--- config.mk ---
export PLATFORM = asap7
export DESIGN_NAME = mdio_master
export DESIGN_NICKNAME = d
export VERILOG_FILES = /design/src/rtl/mdio_pkg.sv /design/src/rtl/mdc_gen.sv /design/src/rtl/mdio_master.sv
export SDC_FILE = /design/constraint.sdc
export NUM_CORES = 1
export LEC_CHECK = 0
export ABC_AREA = 0
export BUFFER_PORTS_ARGS = -buffer_cell BUFx2_ASAP7_75t_R
export CAP_MARGIN = 0
export CORE_ASPECT_RATIO = 1.2
export CORE_UTILIZATION = 30
export CORNER = TC
export CTS_BUF_LIST = BUFx8_ASAP7_75t_R
export CTS_CLUSTER_DIAMETER = 20
export DETAILED_ROUTE_END_ITERATION = 16
export MAX_ROUTING_LAYER = M5
export SLEW_MARGIN = 20
export SYNTH_ARGS = -nofsm -noshare
export SYNTH_HDL_FRONTEND = slang
export SYNTH_SLANG_ARGS = --single-unit
--- constraint.sdc ---
# times in ps, capacitances in fF
create_clock -name clk -period 550 [get_ports clk]
set_clock_uncertainty 20 [all_clocks]
set_input_delay 55 -clock clk [delete_from_list [all_inputs] [get_ports clk]]
set_output_delay 55 -clock clk [all_outputs]
set_load 2 [all_outputs]
--- src/rtl/mdio_pkg.sv ---
// Shared MDIO Clause 22 definitions: frame field layout, opcodes and the
// initiator state encoding. Also imported by the PHY-side controller.
package mdio_pkg;

    localparam logic [1:0] ST_CODE  = 2'b01;
    localparam logic [1:0] OP_WRITE = 2'b01;
    localparam logic [1:0] OP_READ  = 2'b10;

    localparam int ST_MSB     = 31;
    localparam int OP_MSB     = 29;
    localparam int PHYAD_MSB  = 27;
    localparam int REGAD_MSB  = 22;
    localparam int TA_MSB     = 17;
    localparam int DATA_MSB   = 15;
    localparam int FRAME_BITS = 32;

    typedef logic [1:0] mdio_state_t;

    localparam mdio_state_t S_IDLE     = 2'd0;
    localparam mdio_state_t S_PREAMBLE = 2'd1;
    localparam mdio_state_t S_FRAME    = 2'd2;
    localparam mdio_state_t S_DONE     = 2'd3;

    // A frame is only worth sending with the Clause 22 start code and a read/write opcode.
    function automatic logic frame_valid(input logic [FRAME_BITS-1:0] w);
        return (w[ST_MSB -: 2] == ST_CODE) &&
               ((w[OP_MSB -: 2] == OP_WRITE) || (w[OP_MSB -: 2] == OP_READ));
    endfunction

endpackage

--- src/rtl/mdc_gen.sv ---
// MDC divider: half-period of CLK_DIV clk cycles while enabled, parked low otherwise.
// rise_tick/fall_tick flag the clk edge on which mdc goes high/low.
module mdc_gen #(
    parameter int CLK_DIV = 2
) (
    input  logic clk,
    input  logic reset,
    input  logic enable,
    output logic mdc,
    output logic rise_tick,
    output logic fall_tick
);

    localparam int            CW   = (CLK_DIV > 1) ? $clog2(CLK_DIV) : 1;
    localparam logic [CW-1:0] TERM = CW'(CLK_DIV - 1);

    logic [CW-1:0] cnt_q, cnt_d;
    logic          mdc_q, mdc_d;
    logic          terminal;

    assign terminal  = enable && (cnt_q == TERM);
    assign rise_tick = terminal && !mdc_q;
    assign fall_tick = terminal && mdc_q;
    assign mdc       = mdc_q;

    always_comb begin
        cnt_d = cnt_q;
        mdc_d = mdc_q;
        if (!enable) begin
            cnt_d = '0;
            mdc_d = 1'b0;
        end else if (terminal) begin
            cnt_d = '0;
            mdc_d = ~mdc_q;
        end else begin
            cnt_d = cnt_q + 1'b1;
        end
    end

    always_ff @(posedge clk or posedge reset) begin
        if (reset) begin
            cnt_q <= '0;
            mdc_q <= 1'b0;
        end else begin
            cnt_q <= cnt_d;
            mdc_q <= mdc_d;
        end
    end

endmodule

--- src/rtl/mdio_master.sv ---
// MDIO station-management initiator: preamble plus one Clause 22 frame per request,
// releasing the line at turnaround on reads and capturing 16 data bits.
module mdio_master
    import mdio_pkg::*;
#(
    parameter int CLK_DIV      = 2,
    parameter int PREAMBLE_LEN = 32
) (
    input  logic        clk,
    input  logic        reset,
    input  logic        mdio_start,
    input  logic [31:0] t_data,
    input  logic        mdio_in,
    output logic        mdc,
    output logic        mdio_out,
    output logic        mdio_oe,
    output logic [15:0] rd_data,
    output logic        mdio_done,
    output logic        busy,
    output logic [1:0]  dbg_state
);

    localparam int            PW        = (PREAMBLE_LEN > 1) ? $clog2(PREAMBLE_LEN) : 1;
    localparam logic [PW-1:0] PRE_LAST  = PW'(PREAMBLE_LEN - 1);
    localparam logic [4:0]    TA_LAST   = 5'(TA_MSB);
    localparam logic [4:0]    DATA_LAST = 5'(DATA_MSB);

    mdio_state_t     state_q, state_d;
    logic [31:0]     frame_q, frame_d;
    logic [PW-1:0]   pre_cnt_q, pre_cnt_d;
    logic [4:0]      bit_idx_q, bit_idx_d;
    logic [15:0]     shift_q, shift_d;
    logic [15:0]     rd_q, rd_d;
    logic            out_q, out_d;
    logic            oe_q, oe_d;
    logic            done_q, done_d;
    logic            busy_q, busy_d;
    logic [4:0]      next_idx;
    logic            mdc_en;
    logic            rise_tick;
    logic            fall_tick;
    logic            is_read;

    assign mdc_en  = (state_q == S_PREAMBLE) || (state_q == S_FRAME);
    assign is_read = (frame_q[OP_MSB -: 2] == OP_READ);

    mdc_gen #(.CLK_DIV(CLK_DIV)) u_mdc_gen (
        .clk       (clk),
        .reset     (reset),
        .enable    (mdc_en),
        .mdc       (mdc),
        .rise_tick (rise_tick),
        .fall_tick (fall_tick)
    );

    // Request handshake: mdio_start is a one-cycle strobe looked at only in IDLE;
    // busy covers acceptance through the mdio_done cycle, where it drops.
    always_comb begin
        state_d   = state_q;
        frame_d   = frame_q;
        pre_cnt_d = pre_cnt_q;
        bit_idx_d = bit_idx_q;
        shift_d   = shift_q;
        rd_d      = rd_q;
        out_d     = out_q;
        oe_d      = oe_q;
        busy_d    = busy_q;
        done_d    = 1'b0;
        next_idx  = bit_idx_q - 5'd1;
        case (state_q)
            S_IDLE: begin
                if (mdio_start && frame_valid(t_data)) begin
                    frame_d   = t_data;
                    busy_d    = 1'b1;
                    oe_d      = 1'b1;
                    out_d     = 1'b1;
                    pre_cnt_d = '0;
                    shift_d   = '0;
                    state_d   = S_PREAMBLE;
                end
            end
            S_PREAMBLE: begin
                if (fall_tick) begin
                    if (pre_cnt_q == PRE_LAST) begin
                        state_d   = S_FRAME;
                        bit_idx_d = 5'(FRAME_BITS - 1);
                        out_d     = frame_q[FRAME_BITS-1];
                    end else begin
                        pre_cnt_d = pre_cnt_q + 1'b1;
                    end
                end
            end
            S_FRAME: begin
                if (rise_tick && is_read && (bit_idx_q <= DATA_LAST)) begin
                    shift_d = {shift_q[14:0], mdio_in};
                end
                // Every launch happens on an MDC fall so the bit is settled at the next rise.
                if (fall_tick) begin
                    if (bit_idx_q == 5'd0) begin
                        state_d = S_DONE;
                        done_d  = 1'b1;
                        busy_d  = 1'b0;
                        oe_d    = 1'b0;
                        out_d   = 1'b0;
                        if (is_read) begin
                            rd_d = shift_q;
                        end
                    end else begin
                        bit_idx_d = next_idx;
                        if (is_read && (next_idx <= TA_LAST)) begin
                            oe_d  = 1'b0;
                            out_d = 1'b0;
                        end else begin
                            out_d = frame_q[next_idx];
                        end
                    end
                end
            end
            S_DONE: begin
                state_d = S_IDLE;
            end
            default: begin
                state_d = S_IDLE;
            end
        endcase
    end

    always_ff @(posedge clk or posedge reset) begin
        if (reset) begin
            state_q   <= S_IDLE;
            frame_q   <= '0;
            pre_cnt_q <= '0;
            bit_idx_q <= '0;
            shift_q   <= '0;
            rd_q      <= '0;
            out_q     <= 1'b0;
            oe_q      <= 1'b0;
            done_q    <= 1'b0;
            busy_q    <= 1'b0;
        end else begin
            state_q   <= state_d;
            frame_q   <= frame_d;
            pre_cnt_q <= pre_cnt_d;
            bit_idx_q <= bit_idx_d;
            shift_q   <= shift_d;
            rd_q      <= rd_d;
            out_q     <= out_d;
            oe_q      <= oe_d;
            done_q    <= done_d;
            busy_q    <= busy_d;
        end
    end

    assign mdio_out  = out_q;
    assign mdio_oe   = oe_q;
    assign rd_data   = rd_q;
    assign mdio_done = done_q;
    assign busy      = busy_q;
    assign dbg_state = state_q;

endmodule
# After elaboration in Yosys (flattened, before gate mapping)
# Cells that the tools add are included.
[totals]
ff_bits = 82
inputBits = 36
output_inout_bits = 23
elab_cells = 104
[classes]
addsub = 3
order_cmp = 3
n_eq_ne = 18
mux = 41
bitwise_logic = 1
n_reduce_logical = 26
[op_table]
columns = ["operator", "count"]
rows = [
  ["5-bit two-way mux", 7],
  ["16-bit two-way mux", 2],
  ["16-bit one-hot mux with 2 select lines", 1],
  ["5-bit one-hot mux with 2 select lines", 2],
  ["1-bit two-way mux", 19],
  ["4-bit AND reduction", 4],
  ["5-bit AND reduction", 3],
  ["2-bit != test (second input constant)", 6],
  ["2-bit two-way mux", 5],
  ["2-bit equality test (second input constant)", 4],
  ["1-bit logical AND", 8],
  ["2-bit one-hot mux with 4 select lines", 1],
  ["2-bit by 1-bit equality test with 1-bit output (second input constant)", 3],
  ["5-bit by 6-bit less-than comparator with 1-bit output (second input constant)", 1],
  ["2-bit by 1-bit != test with 1-bit output (second input constant)", 3],
  ["2-bit nonzero test", 3],
  ["5-bit by 1-bit adder with 5-bit output (second input constant)", 1],
  ["1-bit binary-select mux with 5-bit select", 1],
  ["5-bit equality test (second input constant)", 1],
  ["5-bit by 4-bit less-or-equal comparator with 1-bit output (second input constant)", 1],
  ["5-bit less-or-equal comparator (second input constant)", 1],
  ["5-bit logical NOT", 1],
  ["5-bit by 1-bit subtractor with 5-bit output (second input constant)", 1],
  ["1-bit one-hot mux with 2 select lines", 2],
  ["other kinds (10)", 11],
]

# Depth between registers and ports, before layout
# Gate-level depths: netlist of the first run.
[depth]
word_depth = 8
ltp_mapped = 9
depth_no_buf = 7

# Modules after synthesis
# A second synthesis of the first run with hierarchy kept.
[unflattened]
hier_cells = 402
area_unflattened_um2 = 62.592
[by_module_without_submodules]
columns = ["module", "n_inst", "cells_per_inst", "area_per_inst_um2", "seq_area_each_um2"]
rows = [
  ["mdio_master", 1, 391, 61.017, 30.326],
  ["mdc_gen", 1, 11, 1.575, 0.758],
]

# Least setup slack after synthesis of the first run
# OpenSTA, ideal clock, no wires.
[synth_timing]
path_kind = "register to register"
from = "reg bit_idx_q[1]"
to = "reg rd_q[11], in the netlist rd_data[11]"
setup_ps = 23.5
t_arrival_ps = 279.7
required_ps = 506.5
slack_ps = 226.7
path_stages_with_launch = 8
n_path_buf = 3
period_less_slack_ps = 323.3
cell_sequence = "DFFASRHQNx1 BUFx12f BUFx12f AND4x2 AND5x2 NAND2x2 BUFx12f AOI21x1"
[synth_via]
elab_chain_cells = 2
[synth_lines]
columns = ["element", "line_no", "text"]
rows = [
  ["from (decl)", "mdio_master.sv:31", "logic [4:0] bit_idx_q, bit_idx_d;"],
  ["from (signal assigned)", "mdio_master.sv:144", "bit_idx_q <= bit_idx_d;"],
  ["5-bit logical NOT", "mdio_master.sv:99", "if (bit_idx_q == 5'd0) begin"],
  ["4-bit AND reduction (no line)", "--", ""],
  ["to (signal assigned)", "mdio_master.sv:146", "rd_q <= rd_d;"],
  ["to (decl)", "mdio_master.sv:33", "logic [15:0] rd_q, rd_d;"],
]
# Every way passes these cells.
# A chain may end at the register's enable or synchronous reset.

# Worst setup path after layout of the first run
[layout_timing]
from = "reg bit_idx_q[1]"
to = "reg out_q, in the netlist mdio_out"
[layout_via]
elab_chain_cells = 7
word_cells_on_any_way = 10
classes_between = "1 x add/sub; 1 x order compare; 6 x mux; 2 x reduce/logical"
[layout_lines]
columns = ["element", "line_no", "text"]
rows = [
  ["5-bit by 1-bit subtractor with 5-bit output", "mdio_master.sv:69", "next_idx = bit_idx_q - 5'd1;"],
  ["1-bit binary-select mux with 5-bit select / 5-bit less-or-equal comparator (equally long branches)", "mdio_master.sv:114, mdio_master.sv:110", ""],
  ["1-bit two-way mux (implied by the code) / 1-bit logical AND (equally long branches)", "mdio_master.sv:114, mdio_master.sv:110", ""],
  ["1-bit two-way mux", "mdio_master.sv:110", "if (is_read && (next_idx <= TA_LAST)) begin"],
  ["1-bit two-way mux (*)", "mdio_master.sv:99", ""],
  ["1-bit two-way mux (*)", "mdio_master.sv:98", "if (fall_tick) begin"],
  ["1-bit one-hot mux with 3 select lines (*)", "mdio_master.sv:70", "case (state_q)"],
  ["to (signal assigned)", "mdio_master.sv:147", "out_q <= out_d;"],
  ["to (decl)", "mdio_master.sv:34", "logic out_q, out_d;"],
]
# Every way passes the cells marked *; elsewhere a longest branch is shown, timed or not. The select of a mux whose other input is x is not followed.

==> flow_summary_export.csv, run 1 <==
group,metric,value,unit
synthesis,synth.avg_cell_area,0.151,µm²
hold_path,min_to,"frame_q[10]",
setup_path,crit_arrival,427,ps
finish,seqCellArea,31.1,µm²
global_route,grt_first_pass_wirelength,1880,µm
synthesis,yosys.cell_count.top_type,"DFFASRHQNx1",
sta,rsz0062_at_grt,"no",
detailed_routing,ant_nets,0,
sta,finalSetupTns,0,ps
finish,drive_gt1_share,28.8,%
finish,fillerInstances,983,
detailed_routing,route.m3.wl,579,µm
synthesis,synthTopCellsByArea,"DFFASRHQNx1, OA21x2, NAND2x1",
global_route,grt_pass1_vias,3758,
sta,worst_slew_pin_slew,153,ps
clock_tree,cts-hold-fix-buffers,0,
hold_path,min_path_cells,2,
detailed_routing,routed_wl,1160,µm
detailed_routing,initialDrtViolationCount,121,
clock_tree,cts_sinks,82,
setup_path,crit_path_start_kind,"flop",
synthesis,synth_comb_area_leader,"compound AO/OA/AOI/OAI gates",
outcome,status,"completed",
job,cap_violations,0,
finish,multiInputGateArea,25.7,µm²
setup_path,worstPathRequired,577,ps
clock_tree,clk_latency,54,ps
die,die_h,17.7,µm
setup_path,r2r_cells,7,
sta,fmax,2.50,GHz
detailed_routing,routed-wl-m4,69,µm
clock_tree,ctsResizeCount,0,
detailed_routing,wl_per_cell,1.78,µm
detailed_routing,vias_per_cell,6.17,
synthesis,ys_seq_elements,82,
pwr,power_density,9920,nW/µm²
place,dp.cells,638,
pwr,ir_drop,2360,µV
synthesis,ys_types,37,
synthesis,netlist_instances,408,
hold_path,worst_hold_path_type,"in2reg",
clock_tree,clk_pin_slew,16,ps
die,io_pins,59,
finish,antenna_cells,0,
sta,min_period,400,ps
global_route,grt_usage,7.09,%
pwr,finalPower,725,µW
synthesis,yosys.area_share.simple,17.9,%
die,rows,57,
synthesis,yosysTopAreaCell,"DFFASRHQNx1",
synthesis,yosys_most_used_dff,"DFFASRHQNx1",
finish,fin_nets,575,
setup_path,startpoint,"bit_idx_q[1]",
sta,period_share,72.8,%
sta,final_max_slew_viol_count,0,
setup_path,r2r_end,"mdio_out",
synthesis,synth_common_cells,"DFFASRHQNx1, INVx1, OA21x2",
detailed_routing,dr_total_vias,4039,
sta,hold_violations,0,
die,die-area,267,µm²
synthesis,synth_xor_area_share,1.84,%
synthesis,syn_area,61.7,µm²
global_route,grt_max_degree,57,
detailed_routing,wirelength_m2,488,µm
synthesis,yosysTopAreaCellShare,50.4,%
pwr,power.leakage,0.0500,µW
setup_path,rr_startpoint,"bit_idx_q[1]",
clock_tree,cts_root_buf,"BUFx8",
die,fp.dieW,15.1,µm
place,port_buffers,58,
detailed_routing,first_pass_iters,2,
sta,setup_viol_count_final,0,
finish,fin_cells,655,
hold_path,hold_start,"t_data[10]",
die,start_util,30.8,%
setup_path,r2r_setup_slack,150,ps
global_route,grt-ovfl-total,0,
setup_path,critPathMaxFanout,20,
setup_path,crit_type,"reg2reg",
clock_tree,cts_tree,"built",
clock_tree,cts-buffers-inserted,9,
synthesis,ys_async_sr_fraction,100,%
place,gp_congestion,0.604,
die,core_area,200,µm²
clock_tree,cts-htree-levels,3,
setup_path,end_kind,"flop",
synthesis,yosys_warnings,1,
synthesis,synth_compound_area_share,21.9,%
place,hpwl,848,µm
synthesis,ys_seq_area_share,50.4,%
clock_tree,clock_path_buffers,2,
detailed_routing,drc,0,
finish,area_growth,18.5,%
clock_tree,cts_setup_buffers,0,
synthesis,synth_fa_ha_area_share,0,%
sta,relSlewSlack,52.2,%
==> how the worst max path moves through the flow <==
stage / end / slack [ps]
3_5_place_dp: rd_data[8] / 154
3_3_place_gp: rd_data[9] / 158
4_1_cts: mdio_out / 152
6_report: mdio_out / 150
2_1_floorplan: rd_data[11] / 227
5_1_grt: rd_data[0] / 138
==> critical path: stages (launching register included) <==
cell         delay, ps
DFFASRHQNx1        117
NAND2x1             72
XNOR2x2             49
AOI211x1            18
AOI211x1            15
OR3x1               34
OA211x2             35
OA211x2             32
==> cell families after synthesis <==
kind of cell              Yosys count
xor gates and xnor gates            7
other                               1
AOI/OAI and AO/OA                 126
and+or+nand+nor                   118
DFF                                82
buffers and inverters              74
==> cell usage in the layout, fill, tap and decap left out, types with 5 or more instances in the layout <==
cell type / n
DFFASRHQNx1: 82
AO21x1: 27
AOI21x1: 22
OAI21x1: 19
OA211x2: 6
NOR2x1: 9
OR2x2: 7
AND4x1: 5
AND3x1: 21
INVx1: 47
BUFx2: 60
BUFx8: 11
AND2x2: 9
OA21x2: 41
NAND2x1: 30
XNOR2x2: 6
OR3x1: 25
TIEHIx1: 82
==> metal layers <==
metal | track usage (%) | part of all wire, % | vias up
M7 | - | 0 | -
M5 | 1.75 | 2.2 | 0
M1 | - | - | 1551
M2 | 12.5 | 42 | 2316
M6 | - | 0 | 0
M3 | 10.7 | 50 | 146
M4 | 1.69 | 5.9 | 26
==> per-stage QoR <==
step	hold slack [ps]	utilization [%]	cell area, µm²	worst slack [ps]
finish	3.47	36.5	73.0	150
CTS	1.55	36.1	72.3	152
global route	0.127	36.5	73.0	138
global placement	35.8	35.1	70.3	158
detailed placement	36.1	35.1	70.3	154
floorplan	33.9	-	65.2	227
==> power breakdown <==
part,switching [µW],internal [µW]
Sequential,77.7,253
Combinational,122,147
Clock,56.2,68.3
==> state kept, by name, summed over array words and instances (netlist names) <==
register / count
frame_q: 32
rd_data: 16
shift_q: 16
bit_idx_q: 5
pre_cnt_q: 5
dbg_state: 2
busy: 1
mdio_done: 1
mdio_oe: 1
mdio_out: 1
u_mdc_gen.cnt_q: 1
u_mdc_gen.mdc: 1
==> cell type report <==
cell class | instances | area share, %
Inverter | 49 | 3.05
Sequential cell | 82 | 42.6
Clock inverter | 2 | 0.120
Multi-Input combinational cell | 251 | 35.1
Tap cell | 114 | 4.55
Timing Repair Buffer | 64 | 7.03
Tie cell | 82 | 4.91
Clock buffer | 11 | 2.63
Power figures use the tool's default switching activity.
==> inputs of run 2 (changes only) <==
==> constraint.sdc (replaced) <==
# times in ps, capacitances in fF
create_clock -name clk -period 380 [get_ports clk]
set_clock_uncertainty 20 [all_clocks]
set_input_delay 38 -clock clk [delete_from_list [all_inputs] [get_ports clk]]
set_output_delay 38 -clock clk [all_outputs]
set_load 2 [all_outputs]
==> run 2 against run 1 <==
Via count up 3.9%. Routed wire length up 2.0%. Total power grew 48%.
==> flow_summary_export.csv, run 2 (synthesized netlist as in run 1, its figures left out) <==
group,metric,value,unit
place,gp_congestion,0.606,
setup_path,critPathMaxStageDelay,88,ps
place,place_area,71.3,µm²
setup_path,end_kind,"flop",
pwr,power.leakage,0.0533,µW
sta,relSlewSlack,56.3,%
die,die-area,267,µm²
finish,fin_nets,616,
setup_path,worstPathRequired,407,ps
sta,setup_viol_count_final,0,
finish,final_cell_mix,"BUFx2, DFFASRHQNx1, TIEHIx1, INVx1, OA21x2",
setup_path,crit_buf_inv,1,
finish,fillerInstances,965,
setup_path,crit_arrival,381,ps
die,core_area,200,µm²
setup_path,cp_common_cell,"OA211x2",
detailed_routing,first_pass_iters,3,
sta,final_max_slew_viol_count,0,
clock_tree,clk_latency,54,ps
global_route,grt_first_pass_wirelength,1960,µm
global_route,grt-ovfl-total,0,
setup_path,critPathTopFamily,"compound AO/OA/AOI/OAI gates",
clock_tree,clock_path_buffers,2,
setup_path,r2r_end,"mdio_out",
outcome,status,"completed",
clock_tree,cts_root_buf,"BUFx8",
setup_path,crit_chain,"BUFx3 -> NAND2x1 -> OA211x2 -> AO221x1 -> AND4x1 -> OR3x1 -> OA211x2 -> OA211x2",
sta,setup_ws,26.5,ps
clock_tree,clk_pin_slew,16,ps
clock_tree,cts-htree-levels,3,
sta,min_period,353,ps
die,rows,57,
finish,fin_area,76.0,µm²
setup_path,critPathMaxFanout,13,
clock_tree,cts-buffers-inserted,9,
die,die_h,17.7,µm
clock_tree,ctsResizeCount,0,
global_route,grt_pass1_vias,3977,
place,dpl_worst_slack,29.4,ps
sta,hold_violations,0,
detailed_routing,wl_per_cell,1.70,µm
clock_tree,cts_sinks,82,
setup_path,crit_path_start_kind,"flop",
finish,largest_reg_flops,32,
setup_path,cpMaxStageDelayCell,"DFFASRHQNx1",
finish,antenna_cells,0,
place,port_buffers,58,
finish,final_common_cell,"BUFx2",
die,start_util,30.8,%
detailed_routing,vias_per_cell,6.00,
finish,largest-register,"frame_q",
setup_path,crit_type,"reg2reg",
pwr,ir_drop,3200,µV
detailed_routing,drc,0,
setup_path,r2r_cells,8,
setup_path,r2r_setup_slack,27,ps
detailed_routing,routed_wl,1190,µm
global_route,grt_max_degree,59,
setup_path,cp.depth,8,
sta,rsz0062_at_grt,"no",
setup_path,startpoint,"bit_idx_q[1]",
sta,period_share,93.0,%
die,fp.dieW,15.1,µm
detailed_routing,dr_total_vias,4197,
clock_tree,cts_tree,"built",
sta,finalSetupTns,0,ps
global_route,grt_usage,7.31,%
sta,fmax,2.83,GHz
sta,worst_slew_pin_slew,140,ps
detailed_routing,ant_nets,0,
finish,area_growth,23.3,%
finish,drive_gt1_share,34.0,%
hold_path,worst_hold_path_type,"in2async",
die,io_pins,59,
setup_path,endpoint,"mdio_out",
pwr,power_density,14100,nW/µm²
job,cap_violations,0,
place,hpwl,872,µm
detailed_routing,initialDrtViolationCount,120,
setup_path,rr_startpoint,"bit_idx_q[1]",
run 2: final cells by class:
| class | instances | area (µm²) | area share (%) |
|---|---|---|---|
| clock buffer | 11 | 1.92 | 2.53 |
| clock inverter | 5 | 0.262 | 0.345 |
| inverter | 49 | 2.23 | 2.93 |
| multi-input combinational | 251 | 25.7 | 33.8 |
| sequential | 82 | 31.1 | 40.9 |
| tap | 114 | 3.32 | 4.37 |
| tie | 82 | 3.59 | 4.72 |
| timing repair buffer | 105 | 7.95 | 10.5 |
run 2: how the worst min path moves through the flow:
stage	end	slack [ps]	startpoint	cells past startpoint
2_1_floorplan	frame_q[29]	28	t_data[28]	2
3_3_place_gp	shift_q[15]	37	shift_q[15]	1
3_5_place_dp	shift_q[15]	37	shift_q[15]	1
4_1_cts	frame_q[6]	0.9	t_data[6]	3
5_1_grt	frame_q[20]	0.2	t_data[20]	3
6_report	frame_q[22]	2	reset	3
run 2: tightest hold or removal path, stage by stage:
cell	delay [ps]
BUFx2	15
BUFx2	18
INVx2	40
run 2: metal layers:
layer / global-route usage [%] / vias up / wire length, µm
M3: 11.0 / 188 / 582
M7: - / - / 0
M4: 1.81 / 29 / 87
M6: - / 0 / 0
M2: 12.9 / 2344 / 484
M1: - / 1636 / -
M5: 1.87 / 0 / 33
run 2: stage by stage:
| step | total power (µW) | hold slack, ps | std cells | util, % |
|---|---|---|---|---|
| after global routing | 1120 | 0.200 | 699 | 38.0 |
| after CTS | 1080 | 0.904 | 695 | 37.8 |
| after floorplan | 840 | 28.3 | 489 | - |
| after detailed placement | 889 | 36.5 | 648 | 35.6 |
| final | 1080 | 2.32 | 699 | 38.0 |
| after global placement | 883 | 36.7 | 648 | 35.6 |
run 2: report_power, final:
| part | internal, µW | leakage, µW | switching, µW |
|---|---|---|---|
| combinational | 227 | 0.0366 | 208 |
| clock | 101 | 0.00283 | 86.8 |
| sequential | 366 | 0.0139 | 86.4 |
| total | 694 | 0.0533 | 382 |
run 2: timing repair:
action	CTS	global route
setup buffers	0	0
hold buffers	31	4
endpoints found under the hold margin	55	4
==> inputs of run 3 (changes only) <==
--- a/config.mk
+++ b/config.mk
@@ -8,7 +8,7 @@
 export ABC_AREA = 0
 export BUFFER_PORTS_ARGS = -buffer_cell BUFx2_ASAP7_75t_R
 export CAP_MARGIN = 0
-export CORE_ASPECT_RATIO = 1.2
+export CORE_ASPECT_RATIO = 0.5
 export CORE_UTILIZATION = 30
 export CORNER = TC
 export CTS_BUF_LIST = BUFx8_ASAP7_75t_R
==> run 3 against run 2 <==
Maximum frequency is 0.47% higher. Critical endpoint unchanged. Highest routed layer unchanged. Count of clock-buffer cells in the layout down 1. First-iteration DRC count down 5.0%. Sequential share of layout area rose by 0.42 points. Combinational power hardly changed. Global-route usage hardly changed. Utilization shrank 0.66 points. Clock power about the same. Sequential power about the same. Largest power group unchanged. Worst hold slack worse by 0.95 ps.
==> flow_summary_export.csv, run 3 (synthesized netlist as in run 1, its figures left out) <==
group,metric,value,unit
outcome,status,"completed",
sta,setup_viol_count_final,0,
finish,antenna_cells,0,
sta,min_period,352,ps
detailed_routing,wirelength_m2,516,µm
pwr,power_frac_seq,42.1,%
global_route,grt-ovfl-total,0,
setup_path,critPathMaxFanout,9,
sta,worst_slew_pin_slew,160,ps
global_route,grt_max_degree,49,
pwr,intPower,691,µW
setup_path,crit_path_start_kind,"flop",
detailed_routing,dr_total_vias,4238,
pwr,power.leakage,0.0541,µW
finish,fillerInstances,1038,
pwr,switching_share,35.9,%
sta,fmax,2.84,GHz
pwr,p_clk_share,17.3,%
place,gp_congestion,0.584,
hold_path,worst_hold_path_type,"in2reg",
sta,relSlewSlack,49.9,%
sta,hold_violations,0,
global_route,grt_first_pass_wirelength,2000,µm
clock_tree,clk_pin_slew,19,ps
clock_tree,cts-htree-levels,3,
die,core_area,202,µm²
finish,fin_util,37.3,%
detailed_routing,route.m3.wl,581,µm
sta,finalSetupTns,0,ps
detailed_routing,ant_nets,0,
clock_tree,ctsResizeCount,0,
pwr,ir_drop,3390,µV
finish,final_cell_mix,"BUFx2, DFFASRHQNx1, TIEHIx1, INVx1, OA21x2",
pwr,power_density,14300,nW/µm²
clock_tree,clk_latency,55,ps
job,cap_violations,0,
setup_path,worstPathRequired,407,ps
place,hpwl,878,µm
pwr,power_frac_comb,40.6,%
global_route,grt_pass1_vias,3990,
detailed_routing,routed_wl,1210,µm
die,start_util,30.6,%
detailed_routing,wl_per_cell,1.82,µm
clock_tree,cts-buffers-inserted,9,
setup_path,crit_type,"reg2reg",
detailed_routing,routed-wl-m4,71,µm
finish,largest-register,"frame_q",
clock_tree,cts_tree,"built",
finish,area_growth,22.1,%
detailed_routing,initialDrtViolationCount,114,
finish,drive_gt1_share,34.7,%
die,fp.dieW,22.3,µm
sta,period_share,92.6,%
detailed_routing,vias_per_cell,6.40,
setup_path,end_kind,"flop",
detailed_routing,first_pass_iters,3,
global_route,grt_usage,7.35,%
detailed_routing,drc,0,
clock_tree,cts_sinks,82,
sta,final_max_slew_viol_count,0,
die,rows,37,
finish,final_common_cell,"BUFx2",
sta,rsz0062_at_grt,"no",
setup_path,crit_arrival,379,ps
die,die-area,270,µm²
die,io_pins,59,
finish,largest_reg_flops,32,
die,die_h,12.1,µm
pwr,p_sw,387,µW
place,port_buffers,58,
clock_tree,cts_root_buf,"BUFx8",
clock_tree,clock_path_buffers,2,
finish,fin_nets,620,
-- run 3: changes by cell type in the layout (fill, tap and decap cells not counted) --
| cell | change |
|---|---|
| BUFx10 | +1 |
| BUFx3 | +2 |
| INVx6 | +1 |
| BUFx2 | +1 |
| BUFx8 | -1 |
| INVx3 | +2 |
| INVx1 | -2 |
| INVx2 | -1 |
-- run 3: metrics by stage --
stage          power [µW]  instances  hold WS, ps  setup WS [ps]  instance area (µm²)
2_1_floorplan         840        489         28.3           56.7                 65.2
4_1_cts              1080        657        0.495           29.0                 74.9
5_1_grt              1120        662        0.113           17.9                 75.3
3_3_place_gp          888        611         36.7           36.3                 70.5
6_report             1080        662         1.37           28.2                 75.3
3_5_place_dp          892        611         37.0           32.5                 70.5
-- run 3: layout make-up --
| type | count | area (µm²) | share of cell area, % |
|---|---|---|---|
| Tap cell | 74 | 2.16 | 2.87 |
| Clock buffer | 10 | 1.75 | 2.32 |
| Clock inverter | 5 | 0.379 | 0.504 |
| Sequential cell | 82 | 31.1 | 41.3 |
| Multi-Input combinational cell | 251 | 25.7 | 34.1 |
| Timing Repair Buffer | 109 | 8.40 | 11.2 |
| Inverter | 49 | 2.23 | 2.96 |
| Tie cell | 82 | 3.59 | 4.77 |
-- run 3: final timing paths --
check / start / end / slack [ps] / cells after the start
hold reg to reg: shift_q[15] / shift_q[15] / 37 / 1
max in group asynchronous: reset / frame_q[6] / 221 / 4
min in group asynchronous: reset / busy / 10 / 3
hold / removal: t_data[7] / frame_q[7] / 1 / 3
setup reg to reg: bit_idx_q[0] / mdio_out / 28 / 7
setup / recovery: bit_idx_q[0] / mdio_out / 28 / 7
-- run 3: layer usage --
layer	GRT usage, %	part of all wire (%)
M2	13.6	43
M3	10.9	48
M4	1.66	5.9
M5	1.45	3.1
M6	-	0
M7	-	0
-- run 3: what timing repair did --
action                    CTS  global route
hold buffers               31             5
setup buffers               0             0
hold endpoints to repair   57             5
-- run 3: power groups by stage --
| stage | Sequential (µW) | Combinational (µW) | Clock (µW) |
|---|---|---|---|
| after global routing | 462 | 462 | 197 |
| after global placement | 460 | 428 | 0 |
| after floorplan | 439 | 401 | 0 |
| after detailed placement | 460 | 432 | 0 |
| final | 454 | 438 | 186 |
| after CTS | 455 | 439 | 190 |
-- run 3: worst max-delay path, cell delays in order, from the launching register on --
cell and delay, ps:
DFFASRHQNx1 90, NAND2x1 58, XNOR2x2 47, AOI211x1 17
AOI211x1 14, OR3x1 32, OA211x2 35, OA211x2 32
